`src/rtl/cmp_pkg.sv`:
```
// Shared definitions for the comparator arbiter: FSM states and the fixed
// operand width of the shared magnitude comparator.
package cmp_pkg;

    localparam int CMP_WIDTH = 4;

    typedef enum logic [1:0] {
        ST_IDLE    = 2'd0,
        ST_COMPARE = 2'd1,
        ST_RESPOND = 2'd2
    } state_t;

endpackage

```
`src/rtl/cmp_arbiter_if.sv`:
```
// Request/response bundle between the requesters, the arbiter and the
// response consumer. master = requester/consumer side, slave = arbiter side.
interface cmp_arbiter_if #(
    parameter int N_REQ = 4,
    parameter int ID_W  = 2,
    parameter int WIDTH = cmp_pkg::CMP_WIDTH
);
    logic [N_REQ-1:0]       req_valid;
    logic [N_REQ-1:0]       req_ready;
    logic [N_REQ*WIDTH-1:0] req_a;
    logic [N_REQ*WIDTH-1:0] req_b;
    logic                   rsp_valid;
    logic                   rsp_ready;
    logic [ID_W-1:0]        rsp_id;
    logic                   rsp_gt;
    logic                   rsp_eq;
    logic                   rsp_lt;

    modport master (
        output req_valid, req_a, req_b, rsp_ready,
        input  req_ready, rsp_valid, rsp_id, rsp_gt, rsp_eq, rsp_lt
    );

    modport slave (
        input  req_valid, req_a, req_b, rsp_ready,
        output req_ready, rsp_valid, rsp_id, rsp_gt, rsp_eq, rsp_lt
    );
endinterface

```
`src/rtl/cmp_arbiter_mag.sv`:
```
// Unsigned magnitude comparator shared by all requesters.
module cmp_arbiter_mag #(
    parameter int WIDTH = cmp_pkg::CMP_WIDTH
) (
    input  logic [WIDTH-1:0] a,
    input  logic [WIDTH-1:0] b,
    output logic             a_gt_b,
    output logic             a_eq_b,
    output logic             a_ls_b
);
    assign a_gt_b = (a > b);
    assign a_eq_b = (a == b);
    assign a_ls_b = (a < b);
endmodule

```
`src/rtl/rr_pick.sv`:
```
// Round-robin pick: first set bit of req searching ptr, ptr+1, ... mod N_REQ.
// Returns a one-hot grant, its index, and whether anything was found.
module rr_pick #(
    parameter int N_REQ = 4,
    parameter int ID_W  = 2
) (
    input  logic [N_REQ-1:0] req,
    input  logic [ID_W-1:0]  ptr,
    output logic [N_REQ-1:0] grant,
    output logic [ID_W-1:0]  idx,
    output logic             found
);
    logic [2*N_REQ-1:0]           req_dbl;
    logic [N_REQ-1:0]             rot;
    logic [N_REQ-1:0]             taken;
    logic [N_REQ-1:0]             first;
    logic [2*N_REQ-1:0]           grant_dbl;
    logic [N_REQ-1:0][ID_W-1:0]   idx_acc;

    // Rotate so that position 0 is the pointer, pick lowest set bit, rotate back.
    assign req_dbl = {req, req};
    assign rot     = req_dbl[ptr +: N_REQ];

    assign taken[0] = 1'b0;
    assign first[0] = rot[0];
    assign idx_acc[0] = '0;

    genvar gi;
    for (gi = 1; gi < N_REQ; gi++) begin : g_first
        assign taken[gi] = taken[gi-1] | rot[gi-1];
        assign first[gi] = rot[gi] & ~taken[gi];
    end

    assign grant_dbl = {{N_REQ{1'b0}}, first} << ptr;
    assign grant     = grant_dbl[N_REQ-1:0] | grant_dbl[2*N_REQ-1:N_REQ];

    for (gi = 1; gi < N_REQ; gi++) begin : g_idx
        assign idx_acc[gi] = idx_acc[gi-1] | (grant[gi] ? ID_W'(gi) : '0);
    end

    assign idx   = idx_acc[N_REQ-1];
    assign found = |req;
endmodule

```
`src/rtl/cmp_arbiter.sv`:
```
// Round-robin arbiter sharing one magnitude comparator among N_REQ requesters;
// each accepted pair takes IDLE -> COMPARE -> RESPOND before the next grant.
module cmp_arbiter
    import cmp_pkg::*;
#(
    parameter int N_REQ = 4,
    parameter int ID_W  = 2,
    parameter int WIDTH = CMP_WIDTH
) (
    input logic          clk,
    input logic          rst,
    cmp_arbiter_if.slave bus
);
    state_t                       state_reg, state_next;
    logic [ID_W-1:0]              rr_ptr_reg, rr_ptr_next;
    logic [ID_W-1:0]              id_reg;
    logic [WIDTH-1:0]             op_a_reg, op_b_reg;
    logic                         rsp_valid_reg, rsp_gt_reg, rsp_eq_reg, rsp_lt_reg;
    logic [ID_W-1:0]              rsp_id_reg;
    logic [N_REQ-1:0]             req_ready_next;
    logic                         accept;

    logic [N_REQ-1:0]             pick_grant;
    logic [ID_W-1:0]              pick_idx;
    logic                         pick_found;
    logic                         cmp_gt, cmp_eq, cmp_lt;
    logic [N_REQ-1:0][WIDTH-1:0]  a_vec, b_vec;

    assign a_vec = bus.req_a;
    assign b_vec = bus.req_b;

    rr_pick #(.N_REQ(N_REQ), .ID_W(ID_W)) u_pick (
        .req   (bus.req_valid),
        .ptr   (rr_ptr_reg),
        .grant (pick_grant),
        .idx   (pick_idx),
        .found (pick_found)
    );

    // The comparator only ever sees the latched operands of the granted requester.
    cmp_arbiter_mag #(.WIDTH(WIDTH)) u_mag (
        .a      (op_a_reg),
        .b      (op_b_reg),
        .a_gt_b (cmp_gt),
        .a_eq_b (cmp_eq),
        .a_ls_b (cmp_lt)
    );

    assign rr_ptr_next = (pick_idx == ID_W'(N_REQ - 1)) ? '0 : pick_idx + ID_W'(1);

    always_comb begin
        state_next     = state_reg;
        req_ready_next = '0;
        accept         = 1'b0;
        case (state_reg)
            ST_IDLE: begin
                if (!rst) begin
                    req_ready_next = pick_grant;
                end
                if (pick_found) begin
                    accept     = 1'b1;
                    state_next = ST_COMPARE;
                end
            end
            ST_COMPARE: state_next = ST_RESPOND;
            ST_RESPOND: begin
                if (bus.rsp_ready) begin
                    state_next = ST_IDLE;
                end
            end
            default: state_next = ST_IDLE;
        endcase
    end

    always_ff @(posedge clk) begin
        if (rst) begin
            state_reg     <= ST_IDLE;
            rr_ptr_reg    <= '0;
            id_reg        <= '0;
            op_a_reg      <= '0;
            op_b_reg      <= '0;
            rsp_valid_reg <= 1'b0;
            rsp_id_reg    <= '0;
            rsp_gt_reg    <= 1'b0;
            rsp_eq_reg    <= 1'b0;
            rsp_lt_reg    <= 1'b0;
        end else begin
            state_reg <= state_next;
            if (accept) begin
                op_a_reg   <= a_vec[pick_idx];
                op_b_reg   <= b_vec[pick_idx];
                id_reg     <= pick_idx;
                rr_ptr_reg <= rr_ptr_next;
            end
            // Flags are only loaded here, so they keep their value after rsp_valid drops.
            if (state_reg == ST_COMPARE) begin
                rsp_valid_reg <= 1'b1;
                rsp_id_reg    <= id_reg;
                rsp_gt_reg    <= cmp_gt;
                rsp_eq_reg    <= cmp_eq;
                rsp_lt_reg    <= cmp_lt;
            end else if (state_reg == ST_RESPOND && bus.rsp_ready) begin
                rsp_valid_reg <= 1'b0;
            end
        end
    end

    assign bus.req_ready = req_ready_next;
    assign bus.rsp_valid = rsp_valid_reg;
    assign bus.rsp_id    = rsp_id_reg;
    assign bus.rsp_gt    = rsp_gt_reg;
    assign bus.rsp_eq    = rsp_eq_reg;
    assign bus.rsp_lt    = rsp_lt_reg;
endmodule

```
`src/flat_wrapper.sv`:
```
// flat-port wrapper written by rule: the top's interface ports become plain ports
module cmp_arbiter_flat import cmp_pkg::*;
#(
    parameter int N_REQ = 4,
    parameter int ID_W  = 2,
    parameter int WIDTH = CMP_WIDTH
)
  (clk, rst, bus_req_valid, bus_req_a, bus_req_b, bus_rsp_ready, bus_req_ready, bus_rsp_valid, bus_rsp_id, bus_rsp_gt, bus_rsp_eq, bus_rsp_lt);
  cmp_arbiter_if #(.N_REQ(N_REQ), .ID_W(ID_W), .WIDTH(WIDTH)) bus_i ();
  input logic clk;
  input logic rst;
  input wire logic [$bits(bus_i.req_valid)-1:0] bus_req_valid;
  input wire logic [$bits(bus_i.req_a)-1:0] bus_req_a;
  input wire logic [$bits(bus_i.req_b)-1:0] bus_req_b;
  input wire logic [$bits(bus_i.rsp_ready)-1:0] bus_rsp_ready;
  output wire logic [$bits(bus_i.req_ready)-1:0] bus_req_ready;
  output wire logic [$bits(bus_i.rsp_valid)-1:0] bus_rsp_valid;
  output wire logic [$bits(bus_i.rsp_id)-1:0] bus_rsp_id;
  output wire logic [$bits(bus_i.rsp_gt)-1:0] bus_rsp_gt;
  output wire logic [$bits(bus_i.rsp_eq)-1:0] bus_rsp_eq;
  output wire logic [$bits(bus_i.rsp_lt)-1:0] bus_rsp_lt;
  assign bus_i.req_valid = bus_req_valid;
  assign bus_i.req_a = bus_req_a;
  assign bus_i.req_b = bus_req_b;
  assign bus_i.rsp_ready = bus_rsp_ready;
  assign bus_req_ready = bus_i.req_ready;
  assign bus_rsp_valid = bus_i.rsp_valid;
  assign bus_rsp_id = bus_i.rsp_id;
  assign bus_rsp_gt = bus_i.rsp_gt;
  assign bus_rsp_eq = bus_i.rsp_eq;
  assign bus_rsp_lt = bus_i.rsp_lt;
  cmp_arbiter #(.N_REQ(N_REQ), .ID_W(ID_W), .WIDTH(WIDTH)) u_core (.clk(clk), .rst(rst), .bus(bus_i));
endmodule
```
`config.mk`:
```
export PLATFORM = ihp-sg13g2
export DESIGN_NAME = cmp_arbiter_flat
export DESIGN_NICKNAME = d
export VERILOG_FILES = /design/src/rtl/cmp_pkg.sv /design/src/rtl/cmp_arbiter_if.sv /design/src/rtl/cmp_arbiter_mag.sv /design/src/rtl/rr_pick.sv /design/src/rtl/cmp_arbiter.sv /design/src/flat_wrapper.sv
export SDC_FILE = /design/constraint.sdc
export NUM_CORES = 1
export LEC_CHECK = 0
export ABC_AREA = 1
export BUFFER_PORTS_ARGS = -buffer_cell sg13g2_buf_4
export CAP_MARGIN = 0
export CORE_AREA = 18 18 95 98
export CTS_BUF_LIST = sg13g2_buf_16
export CTS_CLUSTER_SIZE = 5
export DETAILED_ROUTE_END_ITERATION = 16
export DIE_AREA = 0 0 113 116
export PLACE_DENSITY = 0.8
export SLEW_MARGIN = 20
export SYNTH_ARGS = -nofsm -noshare
export SYNTH_HDL_FRONTEND = slang
export SYNTH_HIERARCHICAL = 1
export SYNTH_SLANG_ARGS = --single-unit
```
`constraint.sdc`:
```
create_clock -name clk -period 3.99 [get_ports clk]
set_input_delay 0.399 -clock clk [delete_from_list [all_inputs] [get_ports clk]]
set_output_delay 0.399 -clock clk [all_outputs]
set_load 0.02 [all_outputs]
```
Word level (Yosys, flattened, before mapping)
Index checks and enable logic that the tools add are counted.
{"block": "totals", "ff_bits": 20, "latchBits": 0, "ramBits": 0, "romBits": 0, "out_inout_bits": 10, "word_cells": 55, "memories": 0}
{"block": "op_classes", "n_addsub": 1, "n_mul": 0, "n_div": 0, "order_cmp": 3, "n_eq_ne": 6, "shift": 2, "mux": 17, "n_bitwise": 11, "reduce_logical": 5}
{"operator": "binary-select mux 4 bit (select 2 bit)", "n": 2}
{"operator": "2-to-1 mux 4 bit", "n": 4}
{"operator": "2-to-1 mux 2 bit", "n": 5}
{"operator": "variable part select 8 x 3 -> 4 bit", "n": 1}
{"operator": "<< shifter 4 x 2 -> 8 bit", "n": 1}
{"operator": "case mux 2 bit (3 select lines)", "n": 1}
{"operator": "2-to-1 mux 1 bit", "n": 5}
{"operator": "equality test 2 bit (second input constant)", "n": 2}
{"operator": "equality test 4 bit", "n": 1}
{"operator": "> comparator 4 bit", "n": 1}
{"operator": "less-than comparator 4 bit", "n": 1}
{"operator": "OR 4 bit", "n": 1}
{"operator": "OR reduction 4 bit", "n": 1}
{"operator": "AND 1 bit", "n": 3}
{"operator": "less-than comparator 2 x 3 -> 1 bit (second input constant)", "n": 1}
{"operator": "NOT 1 bit", "n": 3}
{"operator": "adder 2 x 1 -> 2 bit (second input constant)", "n": 1}
{"operator": "equality test 2 x 1 -> 1 bit (second input constant)", "n": 1}
{"operator": "logical NOT 2 bit", "n": 1}
{"operator": "!= test 2 x 1 -> 1 bit (second input constant)", "n": 1}
{"operator": "!= test 2 bit (second input constant)", "n": 1}
{"operator": "OR 1 bit", "n": 2}
{"operator": "OR 1 x 2 -> 2 bit", "n": 1}
{"operator": "OR 2 bit", "n": 1}
{"operator": "other kinds (3)", "n": 3}

Longest topological paths before layout
Gate-level depths: netlist of run 1.
{"block": "logic_depth", "depth_word": 12, "depth_mapped": 17, "ltp_nobuf": 15}

By module
The synthesis of run 1 kept the hierarchy.
{"module": "cmp_arbiter", "n_inst": 1, "cells_per_inst": 156, "area_each_um2": 2297.0, "seq_area_each_um2": 979.8}
{"module": "rr_pick", "n_inst": 1, "cells_per_inst": 56, "area_each_um2": 560.6, "seq_area_each_um2": 0.0}
{"module": "cmp_arbiter_mag", "n_inst": 1, "cells_per_inst": 29, "area_each_um2": 268.5, "seq_area_each_um2": 0.0}

Worst setup path after synthesis of run 1
Ideal clock, no wire load.
{"block": "synth_timing", "kind": "in2out", "startpoint": "input port bus_req_valid[0]", "endpoint": "output port bus_req_ready[1]", "arrival_ns": 1.125, "required_ns": 3.591, "slack_ns": 2.466, "stages": 10, "n_path_buf": 0, "cell_sequence": "nand2_1 nand3_1 nand2_2 nand2_2 nor2_2 nand2_2 nand2_1 nand2_1 o21ai_1 nor2b_1"}
{"block": "synth_between", "elab_chain_cells": 9}
{"item": "from (decl)", "line_no": "flat_wrapper.sv:12", "text": "input wire logic [$bits(bus_i.req_valid)-1:0] bus_req_valid;"}
{"item": "variable part select 8 x 3 -> 4 bit *", "line_no": "rr_pick.sv:22", "text": "assign rot = req_dbl[ptr +: N_REQ];"}
{"item": "OR 1 bit (2 in a row)", "line_no": "rr_pick.sv:30", "text": "assign taken[gi] = taken[gi-1] | rot[gi-1];"}
{"item": "NOT 1 bit", "line_no": "rr_pick.sv:31", "text": "assign first[gi] = rot[gi] & ~taken[gi];"}
{"item": "AND 1 bit", "line_no": "rr_pick.sv:31"}
{"item": "<< shifter 4 x 2 -> 8 bit *", "line_no": "rr_pick.sv:34", "text": "assign grant_dbl = {{N_REQ{1'b0}}, first} << ptr;"}
{"item": "OR 4 bit *", "line_no": "rr_pick.sv:35", "text": "assign grant = grant_dbl[N_REQ-1:0] | grant_dbl[2*N_REQ-1:N_REQ];"}
{"item": "via u_core.pick_grant[1]", "line_no": "cmp_arbiter.sv:23", "text": "logic [N_REQ-1:0] pick_grant;"}
{"item": "2-to-1 mux 4 bit *", "line_no": "cmp_arbiter.sv:57", "text": "if (!rst) begin"}
{"item": "2-to-1 mux 4 bit *", "line_no": "cmp_arbiter.sv:55", "text": "case (state_reg)"}
{"item": "to (decl)", "line_no": "flat_wrapper.sv:16", "text": "output wire logic [$bits(bus_i.req_ready)-1:0] bus_req_ready;"}
Mark *: on every way through the listed nets, which the timed path passes. The rest lies on a longest branch.

Worst setup path after layout of run 1
{"block": "layout_timing", "startpoint": "register u_core.rr_ptr_reg[0]", "endpoint": "register u_core.op_a_reg[1]"}
{"block": "layout_between", "elab_chain_cells": 12}
{"item": "from (decl)", "line_no": "cmp_arbiter.sv:15", "text": "logic [ID_W-1:0] rr_ptr_reg, rr_ptr_next;"}
{"item": "from (signal assigned)", "line_no": "cmp_arbiter.sv:93", "text": "rr_ptr_reg <= rr_ptr_next;"}
{"item": "variable part select 8 x 3 -> 4 bit", "line_no": "rr_pick.sv:22"}
{"item": "OR 1 bit (2 in a row)", "line_no": "rr_pick.sv:30"}
{"item": "NOT 1 bit", "line_no": "rr_pick.sv:31"}
{"item": "AND 1 bit", "line_no": "rr_pick.sv:31"}
{"item": "<< shifter 4 x 2 -> 8 bit *", "line_no": "rr_pick.sv:34"}
{"item": "OR 4 bit *", "line_no": "rr_pick.sv:35"}
{"item": "2-to-1 mux 1 bit", "line_no": "rr_pick.sv:38", "text": "assign idx_acc[gi] = idx_acc[gi-1] | (grant[gi] ? ID_W'(gi) : '0);"}
{"item": "OR 1 x 2 -> 2 bit", "line_no": "rr_pick.sv:38"}
{"item": "OR 2 bit *", "line_no": "rr_pick.sv:38"}
{"item": "via u_core.pick_idx[0]", "line_no": "cmp_arbiter.sv:24", "text": "logic [ID_W-1:0] pick_idx;"}
{"item": "binary-select mux 4 bit (select 2 bit) *", "line_no": "cmp_arbiter.sv:90", "text": "op_a_reg <= a_vec[pick_idx];"}
{"item": "2-to-1 mux 4 bit (not written as such) *", "line_no": "cmp_arbiter.sv:90"}
{"item": "to (signal assigned)", "line_no": "cmp_arbiter.sv:90"}
{"item": "to (decl)", "line_no": "cmp_arbiter.sv:17", "text": "logic [WIDTH-1:0] op_a_reg, op_b_reg;"}
Mark *: on every way through the listed nets, which the timed path passes. The rest lies on a longest branch. The select of a mux whose other input is x is not followed.
A chain may end at the register's enable or synchronous reset.

==> results of run 1 <==
## kinds of logic (layout without fill, tap and decap cells)
group / after synthesis / after routing / synth area share, %
XOR/XNOR: 5 / 5 / 2.32
other: 1 / 20 / 0.232
AND/OR/NAND/NOR: 158 / 158 / 44.5
flip-flops: 20 / 20 / 31.3
buffers and inverters: 30 / 84 / 12.1
AO/OA/AOI/OAI: 27 / 27 / 9.58
## worst max-delay path, cell delays in order, from the launching register on
cell and delay [ps]:
dfrbpq_1 260, buf_1 210, nand2_1 120, nand3_1 70, nand2_2 80, inv_2 50
nor3_1 50, a21oi_2 90, nand3_1 350, buf_1 220, nand2_1 60, nand3_1 100
nand2_1 80, a21oi_2 50
## per-layer routing
layer,global-route usage [%],wire length [um],vias to the layer above
Metal1,-,-,912
Metal2,15.1,3040,677
Metal3,10.6,2610,10
Metal4,0,41,0
Metal5,0,0,-
## power by group through the flow
stage | logic (mW) | clock network, mW | registers (mW)
5_1_grt | 0.592 | 0.254 | 0.380
6_report | 0.525 | 0.244 | 0.373
3_5_place_dp | 0.524 | 0 | 0.375
3_3_place_gp | 0.517 | 0 | 0.374
4_1_cts | 0.528 | 0.247 | 0.374
2_1_floorplan | 0.464 | 0 | 0.371
## per-stage QoR
step | cells | utilization, %
finish | 314 | 70.1
global route | 314 | 70.1
CTS | 314 | 70.1
detailed placement | 309 | 66.1
global placement | 309 | 66.1
floorplan | 260 | -
## layout by cell type (no fill, tap or decap), types with 2 or more instances in the layout
cell type	netlist	final
a21oi_1	10	10
a21oi_2	10	10
buf_1	0	11
buf_16	1	5
buf_4	2	48
dfrbpq_1	20	20
inv_1	12	12
inv_2	4	4
inv_4	2	2
inv_8	2	2
nand2_1	70	70
nand2_2	23	23
nand2b_1	3	3
nand2b_2	6	6
nand3_1	30	30
nand3b_1	2	2
nor2_1	8	8
nor2_2	3	3
nor2b_1	7	7
nor3_1	2	2
o21ai_1	7	7
tiehi	1	20
xnor2_1	2	2
xor2_1	3	3
## worst max-delay path by stage
stage	start	end	slack (ps)	cells after the start
finish	u_core/rr_ptr_reg[0]	u_core/op_a_reg[1]	2070	13
global route	u_core/rr_ptr_reg[0]	u_core/op_b_reg[1]	1850	13
CTS	u_core/rr_ptr_reg[0]	u_core/op_a_reg[1]	2060	13
detailed placement	u_core/rr_ptr_reg[0]	u_core/op_a_reg[1]	2080	13
global placement	u_core/rr_ptr_reg[0]	u_core/op_b_reg[0]	2070	13
floorplan	bus_req_valid[0]	bus_req_ready[1]	2470	10
## cell type report
class	count	area, um^2	area share (%)
inverters	20	152	3.77
clock buffers	5	227	5.61
multi-input cells	190	1760	43.6
tie cells	20	145	3.59
flip-flops and latches	20	980	24.2
repair buffers	59	777	19.2
==> summary.txt, run 1 <==
Core area -> 5770 um^2
Worst setup margin -> 2070 ps
Final setup fails -> 0
Hold Fails Final Rpt -> 0
Setup Skew -> 0.592 ps
Synth unique cells -> 29
Tap cell count -> 0
Setup TNS -> 0 ps
Wire per inst -> 18.1 um
First-pass GRT wire length -> 9580 um
Maxcap violations -> 0
Syn-to-layout area delta -> 29.3%
Die footprint -> 13100 um^2
Design Power -> 1.14 mW
Crit path launch type -> flop
Slew @ Worst Pin -> 405 ps
Max-slew headroom -> 83.9%
Syn Inst Count -> 241
CP required -> 4000 ps
Final HPWL DP -> 4780 um
# clock sinks -> 20
Routed wire length -> 5690 um
Tcrit/Tclk final -> 48.1%
Hold Crit Class -> reg -> reg
TritonRoute pass-1 iters -> 4
Critical path peak fanout -> 8
Vias in the first global route -> 1744
Comb pwr share -> 46.0%
Fin crit period -> 1920 ps
Clk pwr share -> 21.3%
PwrDens -> 282 nW/um^2
# diodes -> 0
Total CTS buffers -> 5
Worst-path clk slew -> 20 ps
Hold Crit Depth -> 2
ANT nets after route -> 0
FP Rows -> 20
RSZ-0062 raised after global routing -> no
Worst r2r path cells -> 13
Die extent in y -> 116 um
Gr usage total -> 6.31%
1st-iter DRT viols -> 57
Die width -> 113 um
Synth Flop Type -> dfrbpq_1
Syn_area_per_cell -> 13.0 um^2
Clk Latency, worst-skew pair -> 130 ps
CP Capture Type -> flop
Clk root buf -> buf_16
R2R Path Start -> u_core/rr_ptr_reg[0]
Most frequent cell after synthesis -> nand2_1
I/O pins -> 49
Crit Path Class -> reg -> reg
Peak supply drop -> 2.47 mV
Via count -> 1599
GRT overflow -> 0
Initial antenna violation count -> 0
Status -> completed
Flop pwr share -> 32.7%
FMAX -> 521 MHz
CTS resizes -> 0
R2R setup slack -> 2070 ps
Cell taking the most area after synthesis -> dfrbpq_1
Post-synth top cells -> 70 x nand2_1, 30 x nand3_1, 23 x nand2_2
WHS -> 288 ps
Synthesis Warnings -> 6
Seq cells post-synth -> 20
Sequential fraction of the synthesis area -> 31.3%
Place WS -> 2080 ps
Largest cells by area after synthesis -> dfrbpq_1 31%, nand2_1 16%, nand3_1 8.7%, nand2_2 8.0%, a21oi_2 4.6%
Ratio of cells with drive above 1 in the final layout -> 33.1%
Drt via density -> 5.09
Internal power component -> 0.752 mW
Terminus of the critical flop-to-flop path -> u_core/op_a_reg[1]
Area after DPL -> 3820 um^2
Port Buf Inserts -> 48
Initial Utilization -> 54.2%
Lkg Pwr -> 138 nW
Largest net degree at the start of global routing -> 9
Critical Path AT -> 1930 ps
Sw Ratio -> 34.1%
WHS Endpoint -> u_core/bus.rsp_id[1]
Residual DRC -> 0
Fillers -> 298
Routability cong. -> 0.545
Pins over their fanout limit -> 0
Cell Area, Synth -> 3130 um^2
Nets -> 355
Slew Viols, Final -> 0
H-tree levels -> 2
Hold_buf cts -> 0
CTS tree -> built
Post-route cell area -> 4040 um^2
Post-CTS Setup Bufs -> 0
HP Start -> u_core/id_reg[1]
Sw power -> 0.389 mW
CTS max path bufs -> 2
Top-area cell type share of the netlist area -> 31.3%
Note: power is estimated with default switching activity, not from simulation.
==> inputs of run 2 (changes only) <==
- CORE_AREA: 18 18 95 98 -> 18 18 99 102
- DIE_AREA: 0 0 113 116 -> 0 0 117 120
- PLACE_DENSITY: 0.8 -> 0.76
- clock period: 3.99 -> 1.6 ns (I/O delays scaled with it)
==> summary.txt, run 2 (synthesized netlist as in run 1, its figures left out) <==
HP Start -> rst
Critical Path AT -> 1290 ps
Routed wire length -> 5830 um
I/O pins -> 49
Post-route cell area -> 4180 um^2
Critical path peak fanout -> 6
WHS Endpoint -> u_core/rr_ptr_reg[1]
Crit path launch type -> flop
Most frequent cells in the layout -> 70 x nand2_1, 49 x buf_4, 30 x nand3_1, 23 x nand2_2, 21 x buf_1
GRT overflow -> 0
Tap cell count -> 0
Die extent in y -> 120 um
Peak supply drop -> 11.6 mV
Dpl cells -> 319
First-pass GRT wire length -> 9530 um
FMAX -> 688 MHz
Cell mode on critical path -> nand2_2
TritonRoute pass-1 iters -> 4
Pins over their fanout limit -> 0
Final setup fails -> 0
1st-iter DRT viols -> 66
Final core occ -> 65.2%
Setup Skew -> 1.08 ps
Delay-heaviest family, CP -> simple AND/OR/NAND/NOR gates
Gr usage total -> 5.98%
Tcrit/Tclk final -> 90.8%
Max-slew headroom -> 91.3%
Most common cell after layout, fill and taps aside -> nand2_1
ANT nets after route -> 0
Hold Crit Depth -> 2
Core area -> 6400 um^2
Maxcap violations -> 0
Slew @ Worst Pin -> 217 ps
Nets -> 368
Residual DRC -> 0
Total CTS buffers -> 5
Die footprint -> 14000 um^2
Clk Latency, worst-skew pair -> 130 ps
Slew Viols, Final -> 0
CP required -> 1440 ps
# clock sinks -> 20
CTS tree -> built
CP Cell Sequence -> inv_4 -> nand3_1 -> nand2_2 -> nand2_2 -> nor2_2 -> buf_1 -> nand2_2 -> nand3_1 -> nand2_2 -> inv_1 -> nor2b_1 -> buf_4
H-tree levels -> 2
Initial Utilization -> 48.8%
Area after DPL -> 3890 um^2
Crit Path Class -> reg -> out
Largest net degree at the start of global routing -> 9
CTS max path bufs -> 2
Terminus of the critical flop-to-flop path -> u_core/op_a_reg[1]
Worst setup margin -> 147 ps
Status -> completed
R2R Path Start -> u_core/rr_ptr_reg[1]
Initial antenna violation count -> 0
Via count -> 1622
RSZ-0062 raised after global routing -> no
Wire per inst -> 17.8 um
Die width -> 117 um
FP Rows -> 21
# diodes -> 0
Design Power -> 2.95 mW
Ratio of cells with drive above 1 in the final layout -> 33.9%
Worst r2r path cells -> 13
Clk root buf -> buf_16
Hold_buf cts -> 0
Routability cong. -> 0.518
Place WS -> -85.2 ps
CP Buf/Inv Count -> 4
Port Buf Inserts -> 48
Syn-to-layout area delta -> 33.6%
Drt via density -> 4.96
Slowest CP cell -> dfrbpq_1
Hold Crit Class -> in -> reg
Vias in the first global route -> 1725
Final HPWL DP -> 4850 um
Fin crit period -> 1450 ps
PwrDens -> 706 nW/um^2
CP max stage delay -> 230 ps
Lkg Pwr -> 163 nW
Hold Fails Final Rpt -> 0
CP Capture Type -> output pin
R2R setup slack -> 170 ps
Worst-path clk slew -> 20 ps
Non-filler cells, final -> 327
==> run 2: how the worst max path moves through the flow <==
| stage | slack (ps) | cells past startpoint | end | from |
|---|---|---|---|---|
| after global placement | -30 | 12 | u_core/op_a_reg[1] | u_core/rr_ptr_reg[0] |
| after floorplan | 250 | 15 | u_core/rr_ptr_reg[1] | u_core/rr_ptr_reg[0] |
| after CTS | 20 | 15 | u_core/op_a_reg[1] | u_core/rr_ptr_reg[0] |
| final | 150 | 12 | bus_req_ready[2] | u_core/rr_ptr_reg[1] |
| after detailed placement | -90 | 12 | u_core/op_a_reg[1] | u_core/rr_ptr_reg[0] |
| after global routing | 1 | 13 | bus_req_ready[1] | u_core/rr_ptr_reg[0] |
==> run 2: power breakdown <==
| group | internal, mW | switching (mW) |
|---|---|---|
| combinational | 0.647 | 0.760 |
| sequential | 0.858 | 0.0772 |
| clock | 0.454 | 0.155 |
==> run 2: cell type report <==
| class | instances | area (um^2) |
|---|---|---|
| tie | 20 | 145 |
| inverter | 20 | 154 |
| fill | 367 | 2220 |
| sequential | 20 | 982 |
| timing repair buffer | 72 | 896 |
| multi-input combinational | 190 | 1770 |
| clock buffer | 5 | 227 |
==> run 2: metal layers <==
layer / track usage [%] / wire (um)
Metal5: 0 / 0
Metal3: 9.74 / 2610
Metal4: 0 / 28
Metal2: 14.9 / 3190
==> run 2: per-stage QoR <==
| stage | hold slack, ps | setup TNS, ps |
|---|---|---|
| finish | 189 | 0 |
| global placement | 278 | -185 |
| detailed placement | 285 | -624 |
| CTS | 182 | 0 |
| global route | 188 | 0 |
| floorplan | 210 | 0 |
==> run 2: what timing repair did <==
| action | CTS | global route |
|---|---|---|
| resized for setup | 0 | 7 |
| gates cloned | 0 | 0 |
| pin swaps | 1 | 0 |
| setup buffers | 2 | 1 |
| setup endpoints to repair | 8 | 12 |
==> run 2: worst reg2reg max path: stages (launching register included) <==
cell and delay, ps:
dfrbpq_1 230, inv_4 60, nand3_1 140, nand2_2 70
nand2_2 80, nor2_2 80, nand2_2 60, nand3_1 50
buf_4 120, buf_1 140, nand2_1 80, nand3_1 50
nand2_1 80, a21oi_2 60
==> inputs of run 3 (changes only) <==
- CORE_AREA: 18 18 99 102 -> 18 18 103 106
- DIE_AREA: 0 0 117 120 -> 0 0 121 124
- PLACE_DENSITY: 0.76 -> 0.7
- SLEW_MARGIN: 20 -> not set
==> summary.txt, run 3 (synthesized netlist as in run 1, its figures left out) <==
Non-filler cells, final -> 315
Clk root buf -> buf_16
GRT overflow -> 0
CP required -> 1610 ps
PwrDens -> 709 nW/um^2
R2R Path Start -> u_core/rr_ptr_reg[0]
Status -> completed
I/O pins -> 49
# diodes -> 0
ANT nets after route -> 0
Max-slew headroom -> 91.3%
Fin crit period -> 1430 ps
Hold Crit Class -> in -> reg
Maxcap violations -> 0
R2R setup slack -> 170 ps
Gr usage total -> 5.40%
Pins over their fanout limit -> 0
Residual DRC -> 0
Critical path peak fanout -> 8
Die width -> 121 um
Post-route cell area -> 4080 um^2
Terminus of the critical flop-to-flop path -> u_core/op_a_reg[1]
Most frequent cells in the layout -> 70 x nand2_1, 48 x buf_4, 30 x nand3_1, 23 x nand2_2, 20 x tiehi
Die extent in y -> 124 um
Clk Latency, worst-skew pair -> 130 ps
Nets -> 356
Port Buf Inserts -> 48
First-pass GRT wire length -> 9270 um
CTS max path bufs -> 2
Setup Skew -> 0.939 ps
Area of the multi-input gates -> 1760 um^2
CTS tree -> built
Worst-path clk slew -> 20 ps
Dpl cells -> 310
Worst r2r path cells -> 14
Worst Setup SP -> u_core/rr_ptr_reg[0]
Ratio of cells with drive above 1 in the final layout -> 34.9%
Core area -> 7340 um^2
Post-CTS Setup Bufs -> 0
Slew @ Worst Pin -> 218 ps
Vias in the first global route -> 1668
Most common cell after layout, fill and taps aside -> nand2_1
Initial Utilization -> 42.6%
Area taken by flip-flops and latches -> 983 um^2
Design Power -> 2.89 mW
Largest net degree at the start of global routing -> 9
Tap cell count -> 0
RSZ-0062 raised after global routing -> no
CP Capture Type -> flop
Peak supply drop -> 14.2 mV
Drt via density -> 5.01
Hold Fails Final Rpt -> 0
Fillers -> 436
Lkg Pwr -> 231 nW
Crit path launch type -> flop
Initial antenna violation count -> 0
Final setup fails -> 0
Tcrit/Tclk final -> 89.2%
Slew Viols, Final -> 0
Routability cong. -> 0.529
Area after DPL -> 3840 um^2
Die footprint -> 15000 um^2
CP Capture Point -> u_core/op_a_reg[1]
Total CTS buffers -> 5
1st-iter DRT viols -> 73
Critical Path AT -> 1440 ps
TritonRoute pass-1 iters -> 4
H-tree levels -> 2
Setup TNS -> 0 ps
Routed wire length -> 5670 um
Wire per inst -> 18.0 um
Via count -> 1579
FMAX -> 700 MHz
Crit Path Class -> reg -> reg
FP Rows -> 23
# clock sinks -> 20
Syn-to-layout area delta -> 30.4%
Final HPWL DP -> 4740 um
## run 3: layer usage
layer	GRT usage, %	up-vias	routed length, um
Metal1	-	909	-
Metal2	13.1	648	2970
Metal5	0	-	0
Metal3	8.91	22	2630
Metal4	0	0	74
## run 3: cell type report
type / count / share of cell area [%]
timing repair buffer: 60 / 19.7
sequential: 20 / 24.1
clock buffer: 5 / 5.57
multi-input combinational: 190 / 43.2
tie: 20 / 3.56
inverter: 20 / 3.78
## run 3: worst max-delay path: stages (launching register included)
cell	delay [ps]
dfrbpq_2	250
nand2_1	90
nand3_1	70
nand2_2	80
inv_2	50
nor3_1	40
a21oi_2	90
nand3_1	110
buf_8	120
inv_8	30
buf_1	110
nand2_1	70
nand3_1	40
nand2_1	80
a21oi_2	60
## run 3: worst min path at each step
stage | startpoint | slack, ps | end | cells past startpoint
after global routing | rst | 190 | u_core/bus.rsp_valid | 2
final | rst | 180 | u_core/id_reg[1] | 2
after global placement | u_core/id_reg[0] | 280 | u_core/bus.rsp_id[0] | 2
after CTS | rst | 180 | u_core/id_reg[1] | 2
after floorplan | rst | 210 | u_core/id_reg[1] | 1
after detailed placement | u_core/id_reg[0] | 280 | u_core/bus.rsp_id[0] | 2
## run 3: power breakdown
part	internal, mW	switching [mW]	total, mW
clock	0.454	0.157	0.611
combinational	0.602	0.733	1.34
sequential	0.860	0.0825	0.942
## run 3: metrics by stage
step	utilization (%)	setup slack [ps]	hold WS (ps)
global placement	52.3	66.8	278
global route	55.5	5.76	189
detailed placement	52.3	68.4	285
CTS	55.4	59.8	182
floorplan	-	251	210
finish	55.5	172	185
## run 3: repair_timing
item	CTS	global route
hold endpoints to repair	0	0
setup endpoints to repair	0	11
hold buffers	0	0
resized for setup	0	4
